==> src/rtl/led7_pkg.sv <==
// Shared definitions for the 7-segment display blocks: glyph table,
// blank pattern and segment bit positions.
package led7_pkg;

    // Active-high glyph, bits g..a on [6:0].
    typedef logic [6:0] glyph_t;

    // Bit position of each segment within a glyph.
    typedef enum int {
        SEG_A = 0,
        SEG_B = 1,
        SEG_C = 2,
        SEG_D = 3,
        SEG_E = 4,
        SEG_F = 5,
        SEG_G = 6
    } seg_idx_e;

    // All segments dark at the active-low pins.
    localparam glyph_t SEG_BLANK = 7'h7F;

    // Hex glyphs, entry n is the pattern for nibble value n.
    localparam glyph_t [15:0] GLYPH_TABLE = {
        7'b1110001,  // F
        7'b1111001,  // E
        7'b1011110,  // d
        7'b0111001,  // C
        7'b1111100,  // b
        7'b1110111,  // A
        7'b1101111,  // 9
        7'b1111111,  // 8
        7'b0000111,  // 7
        7'b1111101,  // 6
        7'b1101101,  // 5
        7'b1100110,  // 4
        7'b1001111,  // 3
        7'b1011011,  // 2
        7'b0000110,  // 1
        7'b0111111   // 0
    };

endpackage

==> src/rtl/led7_glyph.sv <==
// Combinational hex nibble to active-high 7-segment glyph decoder.
module led7_glyph
    import led7_pkg::*;
(
    input  logic [3:0] nibble,
    output glyph_t     glyph
);

    // Table lookup; every nibble value has a defined glyph.
    assign glyph = GLYPH_TABLE[nibble];

endmodule

==> src/rtl/led7_scan_driver.sv <==
// Time-multiplexed common-anode 7-segment driver with tear-free shadow
// register, leading-zero blanking and a dark guard interval per slot.
module led7_scan_driver
    import led7_pkg::*;
#(
    parameter int DIGITS   = 4,
    parameter int SCAN_DIV = 50000,
    parameter int GUARD    = 2
) (
    input  logic                  clk,
    input  logic                  rst,
    input  logic [4*DIGITS-1:0]   value,
    input  logic [DIGITS-1:0]     dp,
    input  logic                  lz_en,
    input  logic                  load,
    output logic [6:0]            seg_n,
    output logic                  dp_n,
    output logic [DIGITS-1:0]     dig_n,
    output logic                  frame_done
);

    localparam int PC_W = $clog2(SCAN_DIV);
    localparam int DI_W = $clog2(DIGITS);

    localparam logic [PC_W-1:0] PC_LAST  = PC_W'(SCAN_DIV - 1);
    localparam logic [PC_W-1:0] PC_GUARD = PC_W'(GUARD);
    localparam logic [DI_W-1:0] DI_LAST  = DI_W'(DIGITS - 1);

    logic [PC_W-1:0]          pc;
    logic [DI_W-1:0]          di;
    logic                     pc_wrap;
    logic                     boundary;

    logic [DIGITS-1:0][3:0]   staging_val;
    logic [DIGITS-1:0]        staging_dp;
    logic [DIGITS-1:0][3:0]   shadow_val;
    logic [DIGITS-1:0]        shadow_dp;
    logic                     pending;

    logic [DIGITS-1:0]        lz_blank;
    logic                     zero_run;
    glyph_t                   cur_glyph;

    logic [6:0]               seg_nx;
    logic                     dp_nx;
    logic [DIGITS-1:0]        dig_nx;

    assign pc_wrap  = (pc == PC_LAST);
    assign boundary = pc_wrap && (di == DI_LAST);

    // Slot prescaler and digit index; the index steps once per slot.
    always_ff @(posedge clk or posedge rst) begin
        // NOTE: registers use non-blocking (<=) so every flop samples the
        // pre-edge values; blocking here would create order-dependent logic.
        if (rst) begin
            pc <= '0;
            di <= '0;
        end else if (pc_wrap) begin
            pc <= '0;
            di <= (di == DI_LAST) ? '0 : di + 1'b1;
        end else begin
            pc <= pc + 1'b1;
        end
    end

    // Load handshake: staging takes every load, shadow only changes at a
    // frame boundary so one frame never mixes old and new digits.
    always_ff @(posedge clk or posedge rst) begin
        // NOTE: staging and shadow are plain flop banks, not RAM, so they
        // can and must be reset; a real memory array would be left unreset.
        if (rst) begin
            staging_val <= '0;
            staging_dp  <= '0;
            shadow_val  <= '0;
            shadow_dp   <= '0;
            pending     <= 1'b0;
        end else begin
            // Transfer uses the pre-load staging contents on a coincident load.
            if (boundary && pending) begin
                shadow_val <= staging_val;
                shadow_dp  <= staging_dp;
            end
            if (load) begin
                staging_val <= value;
                staging_dp  <= dp;
                pending     <= 1'b1;
            end else if (boundary) begin
                pending <= 1'b0;
            end
        end
    end

    // Leading-zero mask: digit i blanks when it and all higher nibbles are zero.
    always_comb begin
        // NOTE: every variable gets a default before the loop so no path
        // leaves it unassigned, which would otherwise infer a latch.
        lz_blank = '0;
        zero_run = 1'b1;
        for (int i = DIGITS - 1; i > 0; i--) begin
            zero_run    = zero_run & (shadow_val[i] == 4'h0);
            lz_blank[i] = zero_run & lz_en;
        end
    end

    led7_glyph u_glyph (
        .nibble (shadow_val[di]),
        .glyph  (cur_glyph)
    );

    // Next pin values: dark during the guard window, else the current digit.
    always_comb begin
        seg_nx = SEG_BLANK;
        dp_nx  = 1'b1;
        dig_nx = '1;
        if (pc >= PC_GUARD) begin
            dig_nx = ~(DIGITS'(1) << di);
            seg_nx = lz_blank[di] ? SEG_BLANK : ~cur_glyph;
            dp_nx  = ~shadow_dp[di];
        end
    end

    // Registered pins; frame_done follows the boundary cycle by one clock.
    always_ff @(posedge clk or posedge rst) begin
        if (rst) begin
            seg_n      <= SEG_BLANK;
            dp_n       <= 1'b1;
            dig_n      <= '1;
            frame_done <= 1'b0;
        end else begin
            seg_n      <= seg_nx;
            dp_n       <= dp_nx;
            dig_n      <= dig_nx;
            frame_done <= boundary;
        end
    end

endmodule

==> config.mk <==
export PLATFORM = asap7
export DESIGN_NAME = led7_scan_driver
export DESIGN_NICKNAME = d
export VERILOG_FILES = /design/src/rtl/led7_pkg.sv /design/src/rtl/led7_glyph.sv /design/src/rtl/led7_scan_driver.sv
export SDC_FILE = /design/constraint.sdc
export NUM_CORES = 1
export LEC_CHECK = 0
export ABC_CLOCK_PERIOD_IN_PS = 220
export BUFFER_PORTS_ARGS = -buffer_cell BUFx2_ASAP7_75t_R
export CORE_AREA = 1 1 9.8 16.5
export CORNER = BC
export DETAILED_ROUTE_END_ITERATION = 6
export DIE_AREA = 0 0 10.8 17.5
export PLACE_DENSITY = 0.65
export SYNTH_ARGS = -nofsm -noshare
export SYNTH_HDL_FRONTEND = slang
export SYNTH_SLANG_ARGS = --single-unit
==> constraint.sdc <==
# times in ps, capacitances in fF
create_clock -name clk -period 220 [get_ports clk]
set_clock_uncertainty 5 [all_clocks]
set_input_delay 22 -clock clk [delete_from_list [all_inputs] [get_ports clk]]
set_output_delay 22 -clock clk [all_outputs]
set_load 2 [all_outputs]
==> impl_metrics.env, run 1 <==
export IMPL_yosysMostFrequentCell="DFFASRHQNx1"
export IMPL_fmax_mhz=4670
export IMPL_synthDistinctLibCells=35
export IMPL_grt_start_max_net_pins=44
export IMPL_clockBufferDepth=2
export IMPL_synth_seq_cells=72
export IMPL_yosys_warnings=1
export IMPL_clock_sinks=72
export IMPL_grt_busiest_layer="M3"
export IMPL_min_from="value[2]"
export IMPL_syn_instance_count=311
export IMPL_fin_crit_sh_pct=97.3
export IMPL_finalHoldViolations=0
export IMPL_rsz0062_at_grt="false"
export IMPL_rr_startpoint="pc[4]"
export IMPL_area_growth_syn_to_layout_pct=27.9
export IMPL_yosys_area_top_type="DFFASRHQNx1"
export IMPL_worst_hold_slack_ps=5.48
export IMPL_cp_end_kind="register"
export IMPL_grt_pass1_vias=3265
export IMPL_placeableCoreArea_um2=135
export IMPL_tightest_slew_ps=89.6
export IMPL_async_flop_share_pct=100
export IMPL_fin_crit_ps=214
export IMPL_fin_area_um2=66.7
export IMPL_hold_depth=4
export IMPL_yosys_top_cells_count="72 x DFFASRHQNx1, 39 x AND2x2, 28 x NAND2x1, 22 x OA21x2, 21 x INVx1"
export IMPL_fp_dieArea_um2=189
export IMPL_cts_buffers_inserted=9
export IMPL_postCtsSetupBuffers=0
export IMPL_hp_class="in -> reg"
export IMPL_use_m2_pct=11.0
export IMPL_placed_cells=538
export IMPL_rows=57
export IMPL_drt_vias_per_instance=5.56
export IMPL_nNetsFinal=501
export IMPL_synth_ff_type="DFFASRHQNx1"
export IMPL_gr_usage_m3_pct=13.8
export IMPL_htree_num_levels=3
export IMPL_p_per_area_nw_per_um2=11200
export IMPL_insertedDiodeCount=0
export IMPL_synth_avg_cell_area_um2=0.168
export IMPL_ir_drop_v=0.00296
export IMPL_ys_top_cells_by_area="DFFASRHQNx1 52%, AND2x2 6.5%, NAND2x1 4.7%"
export IMPL_cp_max_fo=3
export IMPL_drt_pass1_iterations=4
export IMPL_initial_core_util_pct=38.7
export IMPL_drv_cap=0
export IMPL_post_drt_wl_per_cell_um=1.43
export IMPL_outcome="finished clean"
export IMPL_drt_iter0_drc=77
export IMPL_clk_latency_ps=48
export IMPL_dpl_hpwl_um=655
export IMPL_drc_errors=0
export IMPL_die_h_um=17.5
export IMPL_grt_usage_pct=6.06
export IMPL_antenna_left=0
export IMPL_setup_viol=0
export IMPL_vias=3312
export IMPL_yosysTopAreaCellShare_pct=52.3
export IMPL_cts_tree="built"
export IMPL_cp_start_kind="register"
export IMPL_routed_wl_um=854
export IMPL_postLayoutCoreUtil_pct=49.5
export IMPL_root_buffer="BUFx4"
export IMPL_cp_arrival_ps=246
export IMPL_dieWidth_um=10.8
export IMPL_r2r_slack_ps=6
export IMPL_worstSetupPathType="reg -> reg"
export IMPL_portBuffers=36
export IMPL_gp_congestion=0.545
export IMPL_synth_seq_area_share_pct=52.3
export IMPL_place_area_um2=62.0
export IMPL_drv_slew=0
export IMPL_fill_cells=734
export IMPL_worstPathRequired_ps=251
export IMPL_drive_above_1_share_pct=44.6
export IMPL_cts_clk_slew_worst_paths_ps=19
export IMPL_reg2regPathDepth=5
export IMPL_worst_slew_margin_rel_pct=72.0
export IMPL_synth_cell_area_um2=52.1
export IMPL_crit_start="pc[4]"
export IMPL_fin_cells=596
export IMPL_leakagePower_nw=34.8
export IMPL_grt_pass1_wl_um=1450
export IMPL_grt_overflow=0
export IMPL_io_pins=37
export IMPL_grt_use_m4_pct=1.76
metrics by stage:
step	total power, mW	setup WS (ps)	TNS [ps]
2_1_floorplan	0.404	-15.4	-23.1
3_3_place_gp	0.418	12.2	0
3_5_place_dp	0.418	9.07	0
4_1_cts	0.754	7.47	0
5_1_grt	0.775	0.790	0
6_report	0.749	5.95	0
cell usage in the layout (no fill, tap or decap), drive strengths merged, types with 2 or more instances in the layout:
cell / netlist / layout
TIEHI: 1 / 72
AND3: 6 / 6
AO21: 10 / 10
OR2: 5 / 5
AND2: 39 / 39
AO221: 6 / 6
AND5: 2 / 2
OA21: 22 / 22
XNOR2: 3 / 3
AO211: 10 / 10
DFFASRHQN: 72 / 72
OAI21: 5 / 5
OR3: 9 / 9
OR4: 3 / 3
INV: 22 / 28
XOR2: 9 / 9
AOI22: 2 / 2
AND4: 10 / 10
AOI211: 4 / 4
BUF: 12 / 106
NAND2: 29 / 29
OR5: 3 / 3
AOI21: 19 / 19
OA211: 5 / 5
logic make-up after synthesis:
| group | after synthesis | synth area share, % |
|---|---|---|
| fa+ha+maj | 1 | 0.252 |
| flops | 72 | 52.3 |
| xor+xnor | 12 | 3.69 |
| compound gates | 83 | 20.5 |
| other cells | 1 | 0.0839 |
| simple gates | 108 | 19.4 |
| buf+inv | 34 | 3.69 |
flip-flops by register name, summed over array words and instances, names as in the netlist:
name	flops
pc	16
di	2
shadow_val	16
shadow_dp	4
frame_done	1
staging_val	16
seg_n	7
dp_n	1
pending	1
staging_dp	4
dig_n	4
repair_timing:
action,CTS,global route
hold endpoints to repair,32,0
resized for setup,0,0
hold buffers,42,0
worst paths after layout:
kind,end
min reg2reg,shadow_val[2]
max reg2reg,pc[15]
max in group asynchronous,staging_val[11]
max,pc[15]
min in group asynchronous,dp_n
min,staging_val[2]
report_power, final:
group | internal [mW] | total, mW | switching (mW) | leakage [nW]
sequential | 0.340 | 0.349 | 0.00878 | 7.90
combinational | 0.0368 | 0.0760 | 0.0391 | 25.6
clock | 0.135 | 0.324 | 0.189 | 1.21
total | 0.512 | 0.749 | 0.237 | 34.8
critical path, cell delays in order (launching register included):
cell,delay [ps]
DFFASRHQNx1,50
OR5x1,38
OR5x1,38
OR4x2,34
XOR2x2,24
AND2x2,14
cell type report:
cell class | instances | area (um^2) | share of cell area (%)
Tap cell | 114 | 3.32 | 4.99
Tie cell | 72 | 3.15 | 4.72
Clock buffer | 10 | 1.09 | 1.64
Timing Repair Buffer | 96 | 7.44 | 11.2
Sequential cell | 72 | 27.3 | 40.9
Inverter | 22 | 0.991 | 1.49
Multi-Input combinational cell | 204 | 22.9 | 34.3
Clock inverter | 6 | 0.510 | 0.765
layer usage:
| layer | wire [um] | vias up | share of wire (%) |
|---|---|---|---|
| M2 | 271 | 1818 | 32 |
| M3 | 491 | 128 | 57 |
| M6 | 0 | 0 | 0 |
| M4 | 55 | 31 | 6.4 |
| M5 | 35 | 0 | 4.1 |
| M7 | 0 | - | 0 |
| M1 | - | 1335 | - |
(Power assumes the default switching activity.)
==> run 2: changes to the inputs <==
Settings changed: CORE_AREA 1 1 9.8 16.5 to 1 1 9.7 16.4, DIE_AREA 0 0 10.8 17.5 to 0 0 10.7 17.4, PLACE_DENSITY 0.65 to 0.66, SYNTH_HIERARCHICAL from default to 1, SYNTH_MINIMUM_KEEP_SIZE from default to 0.
==> run 2 against run 1 <==
Compared with the run above: the run now ends with setup timing unresolved; clock-buffer cell count is 5 higher; sequential share of layout area is 0.88 points lower; sequential cell count stayed put; cell count is 5.7% higher; register-to-register slack worse by 16 ps; non-clock buffer count is 23 higher; core utilization is 2.6 points higher; cell area is 2.2% higher; critical path type unchanged; highest routed layer unchanged.
==> impl_metrics.env, run 2 <==
export IMPL_gp_congestion=0.537
export IMPL_rows=56
export IMPL_max_stage_delay_ps=47
export IMPL_worst_slew_margin_rel_pct=59.4
export IMPL_violations="setup timing"
export IMPL_synth_comb_area_leader="simple AND/OR/NAND/NOR gates"
export IMPL_dpl_hpwl_um=722
export IMPL_clock_sinks=72
export IMPL_insertedDiodeCount=0
export IMPL_yosys_top_cells_count="72 x DFFASRHQNx1, 41 x NAND2x1, 29 x AND3x1, 29 x OA21x2, 26 x INVx1"
export IMPL_synth_fa_ha_area_share_pct=0.254
export IMPL_drt_pass1_iterations=3
export IMPL_synth_seq_area_share_pct=52.8
export IMPL_grt_overflow=0
export IMPL_reg_top3="pc (16), shadow_val (16), staging_val (16)"
export IMPL_critPathBufInv=2
export IMPL_placeableCoreArea_um2=131
export IMPL_cp_start_kind="register"
export IMPL_cp_end_kind="register"
export IMPL_yosysTopAreaCellShare_pct=52.8
export IMPL_ir_drop_v=0.00360
export IMPL_power_mw=0.810
export IMPL_cts_buffers_inserted=9
export IMPL_antenna_left=0
export IMPL_hp_class="in -> async"
export IMPL_worstPathCellList="BUFx6f, NAND2x1, OA211x2, AO21x2, BUFx4f, OR4x1, OA211x2, OA21x2, NAND2x1"
export IMPL_clockBufferDepth=2
export IMPL_io_pins=37
export IMPL_synth_avg_cell_area_um2=0.157
export IMPL_drive_above_1_share_pct=40.3
export IMPL_yosys_area_top_type="DFFASRHQNx1"
export IMPL_fin_crit_sh_pct=104
export IMPL_synth_seq_cells=72
export IMPL_die_h_um=17.4
export IMPL_rsz0062_at_grt="true"
export IMPL_yosys_area_share_simple_pct=20.5
export IMPL_yosysMostFrequentCell="DFFASRHQNx1"
export IMPL_synthDistinctLibCells=28
export IMPL_cts_clk_slew_worst_paths_ps=17
export IMPL_fp_dieArea_um2=186
export IMPL_synth_cell_area_um2=51.7
export IMPL_clk_latency_ps=47
export IMPL_crit_family="compound AO/OA/AOI/OAI gates"
export IMPL_htree_num_levels=3
export IMPL_slowest_stage="DFFASRHQNx1"
export IMPL_worst_hold_slack_ps=5.71
export IMPL_cp_arrival_ps=257
export IMPL_tightest_slew_ps=130
export IMPL_finalHoldViolations=0
export IMPL_synth_xor_area_share_pct=3.41
export IMPL_drv_cap=0
export IMPL_p_per_area_nw_per_um2=11900
export IMPL_async_flop_share_pct=100
export IMPL_fin_crit_ps=230
export IMPL_worstPathRequired_ps=248
export IMPL_final_cell_mix="79 x BUFx2, 72 x DFFASRHQNx1, 72 x TIEHIx1"
export IMPL_synth_compound_area_share_pct=17.5
export IMPL_syn_instance_count=330
export IMPL_drt_iter0_drc=67
export IMPL_leakagePower_nw=37.4
export IMPL_root_buffer="BUFx4"
export IMPL_cts_tree="built"
export IMPL_yosys_warnings=33
export IMPL_area_growth_syn_to_layout_pct=31.8
export IMPL_worstSetupPathType="reg -> reg"
export IMPL_layout_commonest_cell="BUFx2"
export IMPL_drv_slew=0
export IMPL_finalWorstSetupSlack_ps=-9.59
export IMPL_reg2regPathDepth=9
export IMPL_cp_max_fo=12
export IMPL_grt_pass1_wl_um=1590
export IMPL_initial_core_util_pct=39.6
export IMPL_drt_vias_per_instance=5.76
export IMPL_dieWidth_um=10.7
export IMPL_synth_ff_type="DFFASRHQNx1"
export IMPL_grt_pass1_vias=3683
export IMPL_ys_top_cells_by_area="DFFASRHQNx1 53%, NAND2x1 6.9%, OA21x2 5.7%"
export IMPL_vias=3626
export IMPL_outcome="finished, violations left"
export IMPL_nNetsFinal=537
export IMPL_portBuffers=36
export IMPL_post_drt_wl_per_cell_um=1.47
export IMPL_grt_start_max_net_pins=42
export IMPL_setup_viol=5
export IMPL_drc_errors=0
export IMPL_grt_usage_pct=6.64
export IMPL_path_depth=9
export IMPL_fmax_mhz=4360
export IMPL_routed_wl_um=928
[run 2: power breakdown]
part / internal [mW] / switching (mW) / total, mW
combinational: 0.0372 / 0.0401 / 0.0773
clock: 0.213 / 0.169 / 0.382
sequential: 0.341 / 0.00965 / 0.350
[run 2: cell type report]
class	instances	area, um^2
multi-input cells	211	21.6
fillers	666	62.5
flip-flops and latches	72	27.3
inverters	28	1.33
clock inverters	1	0.0729
well taps	112	3.27
clock buffers	15	1.88
tie cells	72	3.15
repair buffers	119	9.55
[run 2: what timing repair did]
item,CTS,global route
resized for setup,3,0
setup endpoints to repair,7,7
setup buffers,0,1
hold endpoints to repair,37,0
hold buffers,41,0
[run 2: worst register-to-register path, delay by kind of cell, from the launching register on]
kind / cells / stage delay, ps
AOI/OAI and AO/OA: 4 / 89
buffers and inverters: 2 / 38
and+or+nand+nor: 3 / 37
DFF: 1 / 47
[run 2: path summary, 6_finish.rpt]
path	start	endpoint	slack, ps
setup / recovery	di[0]	seg_n[0]	-10
hold / removal	rst	shadow_val[5]	6
setup reg to reg	di[0]	seg_n[0]	-10
hold reg to reg	pending	pending	34
max in group asynchronous	rst	shadow_val[7]	133
min in group clk	value[12]	staging_val[12]	6
[run 2: routing by layer]
layer	track usage (%)	routed length [um]	vias up
M1	-	-	1425
M2	11.7	286	2045
M3	15.8	548	129
M4	2.08	62	27
M5	2.40	30	0
M6	0	0	0
M7	0	0	-
[run 2: cell families after synthesis]
group / count (synthesis)
xor+xnor: 11
compound gates: 82
flops: 72
buf+inv: 46
fa+ha+maj: 1
other cells: 1
simple gates: 117
[run 2: per-stage QoR]
| step | std cells | area, um^2 | setup TNS, ps | util, % | setup slack [ps] |
|---|---|---|---|---|---|
| 3_3_place_gp | 572 | 63.0 | -21.4 | 48.3 | -9.44 |
| 6_report | 630 | 68.1 | -29.3 | 52.2 | -9.59 |
| 2_1_floorplan | 401 | 55.0 | -28.6 | - | -14.8 |
| 4_1_cts | 629 | 68.0 | -24.3 | 52.1 | -8.82 |
| 3_5_place_dp | 572 | 63.0 | -37.8 | 48.3 | -13.2 |
| 5_1_grt | 630 | 68.1 | -66.7 | 52.2 | -16.0 |
==> run 3: changes to the inputs <==
Settings changed: CELL_PAD_IN_SITES_DETAIL_PLACEMENT from default to 0, CELL_PAD_IN_SITES_GLOBAL_PLACEMENT from default to 1, CORE_AREA 1 1 9.7 16.4 to 1 1 9.3 15.7, DIE_AREA 0 0 10.7 17.4 to 0 0 10.3 16.7, PLACE_DENSITY 0.66 to 0.81.
==> run 3 against run 2 <==
Compared with the run above: the run still ends with setup timing unresolved; via count is 3.2% lower; setup slack worse by 4.9 ps; worst hold slack worse by 1.3 ps; critical path depth stayed put; combinational power is 2% lower; non-clock buffer count is 3 lower; wire length is 5.1% lower; core utilization is 4.0 points higher; die area is 7.6% lower; critical endpoint is now seg_n[3]; highest routed layer unchanged.
==> impl_metrics.env, run 3 (synthesis gave the netlist of run 2 again) <==
export IMPL_post_place_ws_ps=-13.4
export IMPL_fin_cells=623
export IMPL_grt_pass1_vias=3499
export IMPL_r2r_slack_ps=-15
export IMPL_nNetsFinal=534
export IMPL_drv_slew=0
export IMPL_ir_drop_v=0.00354
export IMPL_grt_overflow=0
export IMPL_vias=3509
export IMPL_grt_usage_pct=6.70
export IMPL_setup_viol=5
export IMPL_hp_class="in -> async"
export IMPL_rows=54
export IMPL_clockBufferDepth=2
export IMPL_antenna_left=0
export IMPL_drv_cap=0
export IMPL_io_pins=37
export IMPL_violations="setup timing"
export IMPL_p_sw_share_pct=28.7
export IMPL_cts_tree="built"
export IMPL_worstPathCellList="BUFx6f, NAND2x1, OA211x2, AO21x2, OR3x1, OA211x2, OR3x2, OA21x2, NAND2x1"
export IMPL_root_buffer="BUFx4"
export IMPL_insertedDiodeCount=0
export IMPL_cp_end_kind="register"
export IMPL_post_drt_wl_per_cell_um=1.41
export IMPL_clk_latency_ps=47
export IMPL_die_h_um=16.7
export IMPL_cts_clk_slew_worst_paths_ps=17
export IMPL_finalHoldViolations=0
export IMPL_dpl_hpwl_um=697
export IMPL_area_growth_syn_to_layout_pct=30.8
export IMPL_htree_num_levels=3
export IMPL_placed_cells=566
export IMPL_gp_congestion=0.526
export IMPL_grt_start_max_net_pins=42
export IMPL_clock_sinks=72
export IMPL_p_sw_mw=0.224
export IMPL_finalWorstSetupSlack_ps=-14.5
export IMPL_dieWidth_um=10.3
export IMPL_leakagePower_nw=37.0
export IMPL_tightest_slew_ps=109
export IMPL_rr_startpoint="di[0]"
export IMPL_p_per_area_nw_per_um2=11500
export IMPL_fin_crit_sh_pct=107
export IMPL_slowest_stage="DFFASRHQNx1"
export IMPL_max_stage_delay_ps=47
export IMPL_rsz0062_at_grt="true"
export IMPL_placeableCoreArea_um2=120
export IMPL_cp_start_kind="register"
export IMPL_outcome="finished, violations left"
export IMPL_worstPathRequired_ps=246
export IMPL_drt_pass1_iterations=4
export IMPL_r2r_end="seg_n[3]"
export IMPL_fmax_mhz=4260
export IMPL_drc_errors=0
export IMPL_drt_iter0_drc=27
export IMPL_p_int_mw=0.556
export IMPL_drt_vias_per_instance=5.63
export IMPL_routed_wl_um=881
export IMPL_fill_cells=634
export IMPL_fin_crit_ps=235
export IMPL_reg2regPathDepth=9
export IMPL_worst_slew_margin_rel_pct=66.1
export IMPL_postCtsSetupBuffers=0
export IMPL_cp_arrival_ps=261
export IMPL_reg_top3="pc (16), shadow_val (16), staging_val (16)"
export IMPL_grt_pass1_wl_um=1520
export IMPL_cts_buffers_inserted=9
export IMPL_portBuffers=36
export IMPL_initial_core_util_pct=42.9
export IMPL_p_comb_share_pct=9.7
export IMPL_fp_dieArea_um2=172
export IMPL_final_cell_mix="79 x BUFx2, 72 x DFFASRHQNx1, 72 x TIEHIx1"
export IMPL_pwr_share_seq_pct=44.7
export IMPL_drive_above_1_share_pct=40.0
export IMPL_layout_commonest_cell="BUFx2"
export IMPL_worstSetupPathType="reg -> reg"
export IMPL_cp_max_fo=13
export IMPL_crit_start="di[0]"
export IMPL_postLayoutCoreUtil_pct=56.1
export IMPL_p_clk_share_pct=45.6
==> run 3: critical path, delay by kind of cell (launching register included) <==
kind                   cells  cell delay, ps
AO/OA/AOI/OAI              4              90
buffers and inverters      1              20
flip-flops                 1              47
AND/OR/NAND/NOR            4              58
==> run 3: cell type report <==
type                       count  area, um^2  area share (%)
clock buffer                  13        1.53            2.26
clock inverter                 3       0.277           0.410
inverter                      28        1.33            1.96
multi-input combinational    211        21.6            31.9
sequential                    72        27.3            40.4
tap                          108        3.15            4.66
tie                           72        3.15            4.66
timing repair buffer         116        9.32            13.8
==> run 3: how the worst max path moves through the flow <==
stage          endpoint  slack, ps
2_1_floorplan  seg_n[3]        -15
3_3_place_gp   seg_n[0]        -11
3_5_place_dp   seg_n[0]        -13
4_1_cts        seg_n[3]        -14
5_1_grt        seg_n[3]        -20
6_report       seg_n[3]        -15
==> run 3: metrics by stage <==
| stage | total power [mW] | hold WS (ps) | setup TNS, ps | instance area [um^2] |
|---|---|---|---|---|
| after floorplan | 0.404 | 21.4 | -28.6 | 55.0 |
| after global placement | 0.418 | 33.0 | -33.1 | 62.8 |
| after detailed placement | 0.419 | 33.1 | -46.2 | 62.8 |
| after CTS | 0.784 | 4.55 | -40.0 | 67.6 |
| after global routing | 0.803 | 4.38 | -76.2 | 67.6 |
| final | 0.781 | 4.37 | -42.4 | 67.6 |
==> run 3: power groups by stage <==
stage	Combinational [mW]	Clock (mW)	Sequential, mW
floorplan	0.0458	0	0.358
global placement	0.0590	0	0.359
detailed placement	0.0595	0	0.359
CTS	0.0752	0.359	0.350
global route	0.0804	0.373	0.350
finish	0.0756	0.356	0.349
==> run 3: timing repair <==
action,in CTS,in global routing
resized for setup,1,2
hold buffers,41,0
hold endpoints to repair,36,0
gates cloned,0,0
setup endpoints to repair,6,7
pin swaps,1,0
==> run 3: routing by layer <==
metal / GRT usage (%) / wire length, um
M7: 0 / 0
M6: 0 / 0
M5: 2.54 / 29
M4: 1.57 / 46
M3: 16.2 / 527
M2: 11.9 / 278
